## src/rtl/twos_to_signmag_serial.sv

```systemverilog
`default_nettype none
// ============================================================================
// Module   : twos_to_signmag_serial
// Function : Bit-serial two's-complement to sign/magnitude converter (LSB first)
// Revision : 1.0
// ============================================================================
module twos_to_signmag_serial #(
  parameter int W = 32
) (
  input  logic         clk,
  input  logic         rst_n,
  input  logic         in_valid,
  output logic         in_ready,
  input  logic [W-1:0] A,
  output logic         out_valid,
  input  logic         out_ready,
  output logic         S,
  output logic [W-1:0] M,
  output logic         busy
);

  localparam int CW = $clog2(W + 1);
  localparam logic [CW-1:0] LAST = CW'(W - 1);

  typedef enum logic [1:0] {
    IDLE = 2'd0,
    CONV = 2'd1,
    DONE = 2'd2
  } state_t;

  state_t         state;
  state_t         state_nxt;
  logic [W-1:0]   shreg;
  logic [CW-1:0]  cnt;
  logic           seen_one;
  logic           accept;
  logic           deliver;
  logic           out_bit;

  assign in_ready  = (state == IDLE);
  assign busy      = (state == CONV);
  assign out_valid = (state == DONE);
  assign accept    = in_valid && in_ready;
  assign deliver   = out_valid && out_ready;

  // Negative operands: copy up to and including the first 1, invert the rest.
  assign out_bit = shreg[0] ^ (S & seen_one);

  always_ff @(posedge clk or negedge rst_n) begin
    if (!rst_n) begin
      state <= IDLE;
    end else begin
      state <= state_nxt;
    end
  end

  always_comb begin
    state_nxt = state;
    case (state)
      IDLE:    if (accept) state_nxt = CONV;
      CONV:    if (cnt == LAST) state_nxt = DONE;
      DONE:    if (deliver) state_nxt = IDLE;
      default: state_nxt = IDLE;
    endcase
  end

  always_ff @(posedge clk or negedge rst_n) begin
    if (!rst_n) begin
      shreg    <= '0;
      cnt      <= '0;
      seen_one <= 1'b0;
      S        <= 1'b0;
      M        <= '0;
    end else if (accept) begin
      shreg    <= A;
      S        <= A[W-1];
      cnt      <= '0;
      seen_one <= 1'b0;
    end else if (state == CONV) begin
      shreg    <= shreg >> 1;
      M        <= {out_bit, M[W-1:1]};
      seen_one <= seen_one | shreg[0];
      cnt      <= cnt + CW'(1);
    end
  end

endmodule
`default_nettype wire

```

## config.mk

```make
export PLATFORM = asap7
export DESIGN_NAME = twos_to_signmag_serial
export DESIGN_NICKNAME = d
export VERILOG_FILES = /design/src/rtl/twos_to_signmag_serial.sv
export SDC_FILE = /design/constraint.sdc
export NUM_CORES = 1
export LEC_CHECK = 0
export ABC_CLOCK_PERIOD_IN_PS = 550
export CELL_PAD_IN_SITES_DETAIL_PLACEMENT = 1
export CELL_PAD_IN_SITES_GLOBAL_PLACEMENT = 2
export CORE_MARGIN = 3
export CORE_UTILIZATION = 25
export CORNER = TC
export DETAILED_ROUTE_END_ITERATION = 7
export DONT_BUFFER_PORTS = 1
export GPL_ROUTABILITY_DRIVEN = 0
export HOLD_SLACK_MARGIN = 6.0
export PLACE_DENSITY = 0.61
export SYNTH_ARGS = -nofsm -noshare
export SYNTH_HDL_FRONTEND = slang
export SYNTH_SLANG_ARGS = --single-unit
```

## constraint.sdc

```tcl
# times in ps, capacitances in fF
create_clock -name clk -period 550 [get_ports clk]
set_clock_uncertainty 10 [all_clocks]
set_input_delay 82.5 -clock clk [delete_from_list [all_inputs] [get_ports clk]]
set_output_delay 82.5 -clock clk [all_outputs]
set_load 1 [all_outputs]
```

Yosys cells after proc, flatten, opt, wreduce, memory -nomap -nowiden
Index checks and enable logic that the tools add are counted.
W data, S select, Z words.
{"block": "classes", "n_addsub": 1, "eq_ne": 6, "n_mux": 10, "bitwise": 4, "n_reduce_logical": 6}
{"cell": "$mux W32", "n": 2}
{"cell": "$mux W6", "n": 2}
{"cell": "$add A6 B1 Y6 const B", "n": 1}
{"cell": "$eq A6 B5 Y1 const B", "n": 1}
{"cell": "$mux W2", "n": 3}
{"cell": "$ne A2 B1 Y1 const B", "n": 3}
{"cell": "$pmux W2 S3", "n": 1}
{"cell": "$reduce_and A3 Y1", "n": 1}
{"cell": "$eq A2 B1 Y1 const B", "n": 1}
{"cell": "$eq A2 B2 Y1 const B", "n": 1}
{"cell": "$logic_and A1 B1 Y1", "n": 2}
{"cell": "$logic_not A2 Y1", "n": 1}
{"cell": "$mux W1", "n": 2}
{"cell": "$reduce_and A2 Y1", "n": 1}
{"cell": "$reduce_bool A2 Y1", "n": 1}
{"cell": "$and A1 B1 Y1", "n": 1}
{"cell": "$not A1 Y1", "n": 1}
{"cell": "$or A1 B1 Y1", "n": 1}
{"cell": "$xor A1 B1 Y1", "n": 1}
{"block": "totals", "register_bits": 74, "inputBits": 36, "out_inout_bits": 36, "wordCells": 33}

Depth between registers and ports, before layout
Gate-level depths: netlist of the first run.
{"block": "logic_depth", "ltp_word": 4, "mapped_depth": 7, "depth_no_buf": 5}

Least setup slack after synthesis of the first run
No wires, ideal clock.
{"block": "synth_path", "path_type": "reg2out", "startpoint": "register state[1]", "endpoint": "output port out_valid", "t_arrival_ps": 163.2, "required_ps": 457.5, "setup_slack_ps": 294.3, "stages_incl_launch_ff": 5, "n_path_buf": 2, "path_cell_list": "DFFASRHQNx1 BUFx4f INVx1 BUFx2 AND2x2"}
{"block": "synth_between", "elab_chain_cells": 1}
{"element": "start: declaration", "line_no": "31", "text": "state_t state;"}
{"element": "start signal: assignment", "line_no": "53", "text": "state <= state_nxt;"}
{"element": "$eq A2 B2 Y1", "line_no": "42", "text": "assign out_valid = (state == DONE);"}
{"element": "end: declaration", "line_no": "15", "text": "output logic out_valid,"}
No other way between the ends.

Worst setup path in the final report of the first run
{"block": "layout_path", "startpoint": "register state[0]", "endpoint": "output port busy"}
{"block": "layout_between", "elab_chain_cells": 1}
{"element": "$eq A2 B1 Y1", "line_no": "41", "text": "assign busy = (state == CONV);"}
{"element": "end: declaration", "line_no": "19", "text": "output logic busy"}
No other way between the ends.

==> run_results.csv, run 1 <==
group,metric,value,unit
grt,grt_pass1_wl,1725,um
pwr,vdd_drop_max,2.038,mV
logic_synthesis,synth_compound_area_share,21.38,%
sta,slew_viol_final,0,
detailed_routing,wl_m3,503,um
finish,utilization,29.10,%
grt,grt_overflow_total,0,
logic_synthesis,synthesis.area,48.77,um2
hold_path,hp-class,"input port to async pin",
grt,grt.total_usage,3.514,%
sta,fin_crit,413.4,ps
die,chipWidth,19.97,um
setup_path,crit_arrival,321,ps
detailed_routing,drcViolationCount,0,
detailed_routing,firstDrtPassIters,4,
pwr,total_power,0.0007000,W
cts,cts_sinks,74,
finish,syn2layout_area_growth,12.23,%
logic_synthesis,synth-xor-area-share,0,%
detailed_routing,wl,1164,um
cts,clockBufferDepth,2,
setup_path,critPathCaptureType,"output port",
setup_path,reg2reg_depth,2,
cts,holdBufCountCts,1,
setup_path,worstReg2RegEnd,"shreg[5]",
die,rows,50,
detailed_routing,avgViaCountPerCell,6.527,
pwr,power.density,12790,mW/mm2
pwr,seq_power_share,41.2,%
placed_design,dp_hpwl,798.3,um
pwr,switchingPower,0.0002355,W
detailed_routing,wl_m4,183,um
die,core_area,188.1,um2
logic_synthesis,synthCells,298,
setup_path,cp-start-kind,"register",
outcome,outcome,"completed",
die,ios,72,
pwr,power.share.clock,16.7,%
finish,drive_above_1_share,25.20,%
cts,cts_root_buf,"BUFx4",
die,fp.dieH,19.97,um
detailed_routing,wl_per_cell,2.482,um
sta,slew_headroom,17.72,%
detailed_routing,antenna_left,0,
detailed_routing,wl_m2,428,um
logic_synthesis,synth.avg_cell_area,0.1637,um2
sta,finalSetupViolCount,0,
sta,rsz0062_at_grt,"false",
grt,grt_pass1_vias,2859,
detailed_routing,drt_iter0_drc,66,
die,dieArea,398.7,um2
cts,cts-buffers-inserted,9,
pwr,pwr-share-comb,42.1,%
pwr,leakagePower,32.22,nW
sta,hold_viol,0,
pwr,switching_share,33.64,%
run,maxCapViolCount,0,
logic_synthesis,yosys_warnings,1,
sta,hold_ws,7.738,ps
logic_synthesis,ys_seq_area_share,57.52,%
cts,cts_tree,"done",
sta,fmax,2419,MHz
logic_synthesis,synth_comb_area_leader,"compound AO/OA/AOI/OAI gates",
pwr,p_int,0.0004645,W
detailed_routing,vias,3061,
sta,tns,0,ps
finish,nets,400,
logic_synthesis,synthAdderAreaFrac,0,%
sta,worstMarginPinSlew,263.3,ps
placed_design,portBuffers,0,
cts,cts.htree.levels,3,
finish,diodes,0,
cts,cts_setup_buffers,0,
logic_synthesis,synth_cell_types,24,
grt,grt_start_max_net_pins,75,
setup_path,path_max_fanout,68,
cts,clk_pin_slew_worst_paths,23,ps
setup_path,crit_type,"register to output port",
sta,post-route-period-util,75.16,%
setup_path,cp_data_required_time,458,ps
finish,fillCellCount,975,
cts,clk_latency,64,ps
logic_synthesis,synthSimpleGateAreaFrac,9.268,%
die,start_util,25.93,%
logic_synthesis,synth-seq-cells,74,
setup_path,rrSetupSlack,174,ps
setup_path,r2r_start,"state[0]",
==> cell families (layout without fill, tap and decap cells) <==
logic type      count (synthesis)  count (layout)
buf+inv                        94              92
compound gates                 79              79
flops                          74              74
simple gates                   50              50
other cells                     1              74
==> layer usage <==
layer  part of all wire [%]  global-route usage, %  vias to the layer above
M4                       16                  3.532                       45
M7                        0                      0                        -
M6                        0                      0                        0
M2                       37                  6.650                     1780
M1                        -                      -                     1078
M5                      4.1                  1.146                        2
M3                       43                  6.128                      156
==> synthesized netlist by cell type (all sizes together) <==
library cell | instances | area [um2]
BUF | 22 | 2.493
NAND2 | 2 | 0.2916
INV | 72 | 3.237
AO32 | 1 | 0.1166
AOI21 | 2 | 0.2333
AND2 | 2 | 0.1750
OAI21 | 5 | 0.5832
NOR2 | 2 | 0.1750
AO222 | 31 | 5.424
OR2 | 3 | 0.2624
AO21 | 6 | 0.5249
TIEHI | 1 | 0.04374
OR4 | 2 | 0.2041
AND3 | 4 | 0.3499
OR3 | 35 | 3.062
DFFASRHQN | 74 | 28.05
OA21 | 33 | 3.368
AOI211 | 1 | 0.1750
==> metrics by stage <==
step                setup slack, ps  instance area, um2  std cells
global route                  120.5               54.73        469
floorplan                     294.3               51.96        371
global placement              183.9               52.56        451
finish                        136.6               54.73        469
detailed placement            177.9               52.56        451
CTS                           135.9               54.66        468
==> area by class of cell <==
| class | instances | area, um2 | share of cell area (%) |
|---|---|---|---|
| clock buffers | 16 | 1.925 | 3.516 |
| well taps | 100 | 2.916 | 5.328 |
| repair buffers | 4 | 0.4228 | 0.7725 |
| inverters | 72 | 3.237 | 5.914 |
| flip-flops and latches | 74 | 28.05 | 51.25 |
| tie cells | 74 | 3.237 | 5.914 |
| multi-input cells | 129 | 14.94 | 27.30 |
==> power by group through the flow <==
| stage | sequential, W | clock, W | combinational, W |
|---|---|---|---|
| final | 0.000288 | 0.000117 | 0.000295 |
| after global routing | 0.000292 | 0.000126 | 0.000315 |
| after CTS | 0.000289 | 0.000121 | 0.000301 |
| after detailed placement | 0.000293 | 0 | 0.000297 |
| after global placement | 0.000293 | 0 | 0.000293 |
| after floorplan | 0.000284 | 0 | 0.000293 |
==> worst max-delay path: stages (launching register included) <==
cell and delay (ps):
DFFASRHQNx1 118, INVx5 27, NAND2x2 21, INVx3 70
==> worst max-delay path by stage <==
| stage | startpoint | to | cells after the start |
|---|---|---|---|
| 6_report | state[0] | busy | 3 |
| 5_1_grt | state[0] | busy | 3 |
| 4_1_cts | state[0] | busy | 3 |
| 3_5_place_dp | state[0] | cnt[1] | 4 |
| 3_3_place_gp | state[0] | cnt[1] | 4 |
| 2_1_floorplan | state[1] | out_valid | 4 |
==> state kept, by name, summed over array words and instances (netlist names) <==
name and cells:
M 32, S 1, cnt 6, seen_one 1, shreg 32, state 2
==> layout by cell type (no fill, tap or decap), types with 5 or more instances in the layout <==
cell type / instances
OAI21x1: 5
OA21x2: 33
OR3x1: 35
AO222x2: 31
AO21x1: 6
INVx1: 70
DFFASRHQNx1: 74
TIEHIx1: 74
BUFx4: 9
Note: power is estimated with default switching activity, not from simulation.
==> run 2, diff against run 1 <==
--- a/config.mk
+++ b/config.mk
@@ -5,7 +5,7 @@
 export SDC_FILE = /design/constraint.sdc
 export NUM_CORES = 1
 export LEC_CHECK = 0
-export ABC_CLOCK_PERIOD_IN_PS = 550
+export ABC_CLOCK_PERIOD_IN_PS = 370
 export CELL_PAD_IN_SITES_DETAIL_PLACEMENT = 1
 export CELL_PAD_IN_SITES_GLOBAL_PLACEMENT = 2
 export CORE_MARGIN = 3
@@ -15,7 +15,7 @@
 export DONT_BUFFER_PORTS = 1
 export GPL_ROUTABILITY_DRIVEN = 0
 export HOLD_SLACK_MARGIN = 6.0
-export PLACE_DENSITY = 0.61
+export PLACE_DENSITY = 0.63
 export SYNTH_ARGS = -nofsm -noshare
 export SYNTH_HDL_FRONTEND = slang
 export SYNTH_SLANG_ARGS = --single-unit
==> constraint.sdc (replaced) <==
# times in ps, capacitances in fF
create_clock -name clk -period 370 [get_ports clk]
set_clock_uncertainty 10 [all_clocks]
set_input_delay 55.5 -clock clk [delete_from_list [all_inputs] [get_ports clk]]
set_output_delay 55.5 -clock clk [all_outputs]
set_load 1 [all_outputs]
==> run 2 against run 1 <==
Routed wire length up 2.9%. Largest cell class unchanged. Worst hold slack better by 2.8 ps. Global-route usage up 0.14 points.
==> run_results.csv, run 2 (synthesis results as in run 1) <==
group,metric,value,unit
finish,final_cell_mix,"74 x DFFASRHQNx1, 74 x TIEHIx1, 71 x BUFx2",
sta,rsz0062_at_grt,"false",
grt,grt_pass1_wl,1834,um
sta,post-route-period-util,89.10,%
setup_path,cp_num_buf_inv,1,
detailed_routing,antenna_left,0,
detailed_routing,drcViolationCount,0,
setup_path,worstReg2RegEnd,"shreg[14]",
grt,grt_overflow_total,0,
finish,syn2layout_area_growth,22.84,%
cts,cts_sinks,74,
setup_path,crit_type,"register to output port",
setup_path,reg2reg_depth,4,
cts,cts.htree.levels,3,
cts,clk_latency,64,ps
detailed_routing,top_layer_used,"M5",
detailed_routing,firstDrtPassIters,4,
sta,fin_crit,329.7,ps
sta,worstMarginPinSlew,163.8,ps
finish,diodes,0,
setup_path,cp_data_required_time,305,ps
detailed_routing,vias,3316,
placed_design,dp_cells,454,
detailed_routing,wl,1198,um
sta,fmax,3033,MHz
setup_path,cpPeakStageDelay,89,ps
cts,clk_pin_slew_worst_paths,24,ps
pwr,power.density,18300,mW/mm2
cts,holdBufCountCts,71,
pwr,leakagePower,37.81,nW
setup_path,critPathTopFamily,"flip-flops",
setup_path,r2r_start,"state[1]",
die,dieArea,398.7,um2
finish,nets,473,
cts,cts_root_buf,"BUFx4",
sta,hold_ws,10.54,ps
placed_design,portBuffers,0,
detailed_routing,wl_m4,171,um
run,maxCapViolCount,0,
pwr,vdd_drop_max,3.024,mV
placed_design,dp_hpwl,806.2,um
cts,cts_tree,"done",
die,ios,72,
setup_path,critPathCaptureType,"output port",
die,start_util,25.93,%
setup_path,cp_cell_sequence,"NAND2x2, INVx3",
grt,grt.total_usage,3.653,%
setup_path,cp-start-kind,"register",
detailed_routing,avgViaCountPerCell,6.118,
finish,largest_registers,"M x32, shreg x32, cnt x6",
setup_path,cp-endpoint,"busy",
sta,hold_viol,0,
finish,drive_above_1_share,37.56,%
setup_path,cp.depth,2,
detailed_routing,wl_per_cell,2.210,um
finish,fillCellCount,1029,
cts,cts-buffers-inserted,9,
setup_path,path_max_fanout,68,
detailed_routing,wl_m2,467,um
setup_path,cp-startpoint,"state[1]",
sta,finalSetupViolCount,0,
die,fp.dieH,19.97,um
setup_path,rrSetupSlack,75,ps
sta,tns,0,ps
cts,cts_setup_buffers,0,
detailed_routing,wl_m3,513,um
hold_path,hp-class,"input port to async pin",
sta,slew_headroom,48.81,%
detailed_routing,drt_iter0_drc,88,
setup_path,slowest_stage,"DFFASRHQNx1",
finish,finalNonFillerCells,542,
setup_path,crit_arrival,264,ps
die,chipWidth,19.97,um
outcome,outcome,"completed",
grt,grt_pass1_vias,3248,
die,rows,50,
cts,clockBufferDepth,2,
grt,grt_start_max_net_pins,69,
sta,slew_viol_final,0,
die,core_area,188.1,um2
run 2: cell type report:
type / instances / area [um2] / share of cell area (%)
tap: 100 / 2.916 / 4.867
inverter: 72 / 3.237 / 5.403
clock buffer: 11 / 1.298 / 2.166
clock inverter: 5 / 0.4374 / 0.7301
tie: 74 / 3.237 / 5.403
sequential: 74 / 28.05 / 46.82
multi-input combinational: 129 / 14.94 / 24.95
timing repair buffer: 77 / 5.788 / 9.662
run 2: through the flow:
step | util (%) | cell area (um2) | total power [W] | setup slack [ps]
floorplan | - | 51.96 | 0.0008586 | 141.3
global placement | 28.09 | 52.82 | 0.0008714 | 84.21
detailed placement | 28.09 | 52.82 | 0.0008772 | 81.81
CTS | 31.81 | 59.84 | 0.001110 | 36.64
global route | 31.85 | 59.91 | 0.001150 | 25.37
finish | 31.85 | 59.91 | 0.001096 | 40.33
run 2: how the worst min path moves through the flow:
stage	from	endpoint	slack (ps)	depth (start not counted)
floorplan	rst_n	M[0]	24	0
global placement	rst_n	M[23]	27	0
detailed placement	rst_n	M[24]	27	0
CTS	A[26]	shreg[26]	6	2
global route	rst_n	M[26]	10	3
finish	rst_n	M[27]	11	3
run 2: layer usage:
metal / up-vias / track usage, %
M5: 0 / 1.214
M3: 176 / 6.427
M7: - / 0
M2: 1887 / 7.422
M6: 0 / 0
M4: 29 / 3.006
M1: 1224 / -
run 2: power by group:
part           internal (W)  switching, W  leakage (nW)
Sequential         0.000379     0.0000425          13.1
Combinational      0.000269      0.000245          22.6
Clock             0.0000706     0.0000894          2.13
run 2: tightest hold or removal path, stage by stage:
cell   delay [ps]
BUFx2          13
BUFx2          16
BUFx8          35
==> run 3, diff against run 2 <==
--- a/config.mk
+++ b/config.mk
@@ -5,6 +5,7 @@
 export SDC_FILE = /design/constraint.sdc
 export NUM_CORES = 1
 export LEC_CHECK = 0
+export ABC_AREA = 1
 export ABC_CLOCK_PERIOD_IN_PS = 370
 export CELL_PAD_IN_SITES_DETAIL_PLACEMENT = 1
 export CELL_PAD_IN_SITES_GLOBAL_PLACEMENT = 2
==> run 3 against run 2 <==
Combinational power shrank 5.2%. Non-clock buffer count grew 1. Setup slack gained 32 ps. Highest routed layer unchanged.
==> run_results.csv, run 3 <==
group,metric,value,unit
logic_synthesis,synth.largest_area_cell,"DFFASRHQNx1",
die,rows,52,
setup_path,crit_type,"register to output port",
grt,grt.total_usage,3.676,%
pwr,power.share.clock,15.5,%
sta,rsz0062_at_grt,"false",
setup_path,r2r_start,"state[0]",
sta,slew_headroom,60.11,%
setup_path,cp_data_required_time,305,ps
cts,cts_root_buf,"BUFx4",
finish,syn2layout_area_growth,21.25,%
die,core_area,201.7,um2
logic_synthesis,synth.avg_cell_area,0.1578,um2
finish,nets,506,
sta,fmax,3354,MHz
die,start_util,25.82,%
finish,fillCellCount,1124,
pwr,total_power,0.001085,W
sta,worstMarginPinSlew,127.6,ps
detailed_routing,wl_per_cell,2.119,um
detailed_routing,antenna_left,0,
finish,final_cell_mix,"74 x DFFASRHQNx1, 74 x TIEHIx1, 72 x BUFx2",
die,dieArea,417.5,um2
logic_synthesis,synth_top_area_share,53.86,%
logic_synthesis,synthesis.area,52.08,um2
cts,clk_pin_slew_worst_paths,26,ps
hold_path,min_path_cells,4,
setup_path,cp-startpoint,"state[0]",
cts,cts_setup_buffers,0,
detailed_routing,firstDrtPassIters,4,
detailed_routing,drcViolationCount,0,
pwr,leakagePower,39.41,nW
finish,largest_registers,"M x32, shreg x32, cnt x6",
sta,tns,0,ps
detailed_routing,wl_m3,567,um
setup_path,rrSetupSlack,81,ps
logic_synthesis,synth.area.top_cells,"DFFASRHQNx1 54%, AOI22x1 8.7%, OAI21x1 7.8%, AO21x1 5.7%, INVx1 5.6%",
setup_path,crit_arrival,233,ps
logic_synthesis,synth_ff_type,"DFFASRHQNx1",
hold_path,hold_end,"shreg[16]",
placed_design,portBuffers,0,
cts,cts.htree.levels,3,
cts,cts_sinks,74,
sta,finalSetupViolCount,0,
die,chipWidth,20.43,um
placed_design,dp_hpwl,852.6,um
setup_path,path_max_fanout,33,
grt,grt_overflow_total,0,
grt,grt_pass1_vias,3404,
setup_path,reg2reg_depth,5,
run,maxCapViolCount,0,
pwr,pwr-share-comb,45.0,%
hold_path,hp-class,"input port to register",
sta,fin_crit,298.1,ps
pwr,p_int,0.0006632,W
logic_synthesis,synth-xor-area-share,0.3080,%
cts,cts_tree,"done",
sta,slew_viol_final,0,
setup_path,critPathCaptureType,"output port",
sta,hold_viol,0,
logic_synthesis,synth_comb_area_leader,"compound AO/OA/AOI/OAI gates",
finish,diodes,0,
finish,stdcell_area,63.15,um2
detailed_routing,wl_m2,442,um
logic_synthesis,synth_common_cells,"74 x DFFASRHQNx1, 67 x INVx1, 35 x OAI21x1, 34 x AO21x1, 32 x AND3x1",
detailed_routing,vias,3436,
grt,grt_pass1_wl,1906,um
pwr,seq_power_share,39.5,%
pwr,vdd_drop_max,2.767,mV
finish,drive_above_1_share,22.11,%
logic_synthesis,synth_cell_types,27,
logic_synthesis,synth-async-reset-ratio,100.0,%
detailed_routing,avgViaCountPerCell,5.934,
detailed_routing,wl,1227,um
sta,post-route-period-util,80.57,%
logic_synthesis,synthCells,330,
die,fp.dieH,20.43,um
placed_design,place_area,55.86,um2
pwr,switchingPower,0.0004218,W
grt,grt_start_max_net_pins,75,
finish,utilization,31.31,%
cts,clockBufferDepth,2,
logic_synthesis,synth-seq-cells,74,
setup_path,worstReg2RegEnd,"cnt[4]",
logic_synthesis,yosysMostFrequentCell,"DFFASRHQNx1",
cts,cts-buffers-inserted,9,
cts,clk_latency,65,ps
pwr,switching_share,38.87,%
logic_synthesis,synthSimpleGateAreaFrac,9.994,%
detailed_routing,wl_m4,108,um
logic_synthesis,ys_seq_area_share,53.86,%
logic_synthesis,yosys_warnings,1,
logic_synthesis,synthAdderAreaFrac,0,%
setup_path,cp-start-kind,"register",
outcome,outcome,"completed",
hold_path,hp-start,"A[16]",
pwr,power.density,17180,mW/mm2
die,ios,72,
cts,holdBufCountCts,71,
detailed_routing,drt_iter0_drc,74,
logic_synthesis,synth_compound_area_share,23.82,%
## run 3: logic make-up (layout without fill, tap and decap cells)
| group | count (synthesis) | after routing |
|---|---|---|
| buffers and inverters | 92 | 164 |
| other | 1 | 74 |
| flip-flops | 74 | 74 |
| XOR/XNOR | 1 | 1 |
| AO/OA/AOI/OAI | 107 | 107 |
| AND/OR/NAND/NOR | 55 | 55 |
## run 3: metrics by stage
| step | hold slack [ps] | instances | setup slack [ps] |
|---|---|---|---|
| floorplan | 24.34 | 403 | 150.6 |
| CTS | 6.633 | 577 | 64.88 |
| detailed placement | 27.12 | 490 | 86.47 |
| finish | 10.57 | 579 | 71.89 |
| global route | 6.271 | 579 | 55.96 |
| global placement | 27.43 | 490 | 90.74 |
## run 3: worst max-delay path, stage by stage, from the launching register on
cell         delay [ps]
DFFASRHQNx1          74
INVx3                17
BUFx3                46
NOR2x1               26
## run 3: metal layers
| layer | GRT usage, % | part of all wire, % |
|---|---|---|
| M5 | 2.309 | 8.7 |
| M7 | 0 | 0 |
| M3 | 6.886 | 46 |
| M2 | 7.128 | 36 |
| M6 | 0 | 0 |
| M4 | 1.826 | 8.8 |
## run 3: power groups by stage
stage	combinational, W	sequential (W)	clock, W
after global placement	0.000423	0.000435	0
after floorplan	0.000415	0.000428	0
after CTS	0.000496	0.000429	0.000173
final	0.000488	0.000428	0.000168
after detailed placement	0.000426	0.000437	0
after global routing	0.000524	0.000435	0.000181
## run 3: final cells by class
type | count | area, um2 | area share [%]
sequential | 74 | 28.05 | 44.42
inverter | 70 | 3.149 | 4.987
multi-input combinational | 163 | 17.77 | 28.15
clock inverter | 3 | 0.2479 | 0.3925
clock buffer | 13 | 1.618 | 2.563
timing repair buffer | 78 | 6.036 | 9.559
tie | 74 | 3.237 | 5.126
tap | 104 | 3.033 | 4.803
## run 3: worst max path at each step
stage	to	slack (ps)	cells past startpoint
floorplan	busy	151	4
global placement	cnt[4]	91	5
detailed placement	cnt[4]	86	5
CTS	out_valid	65	3
global route	out_valid	56	3
finish	out_valid	72	3
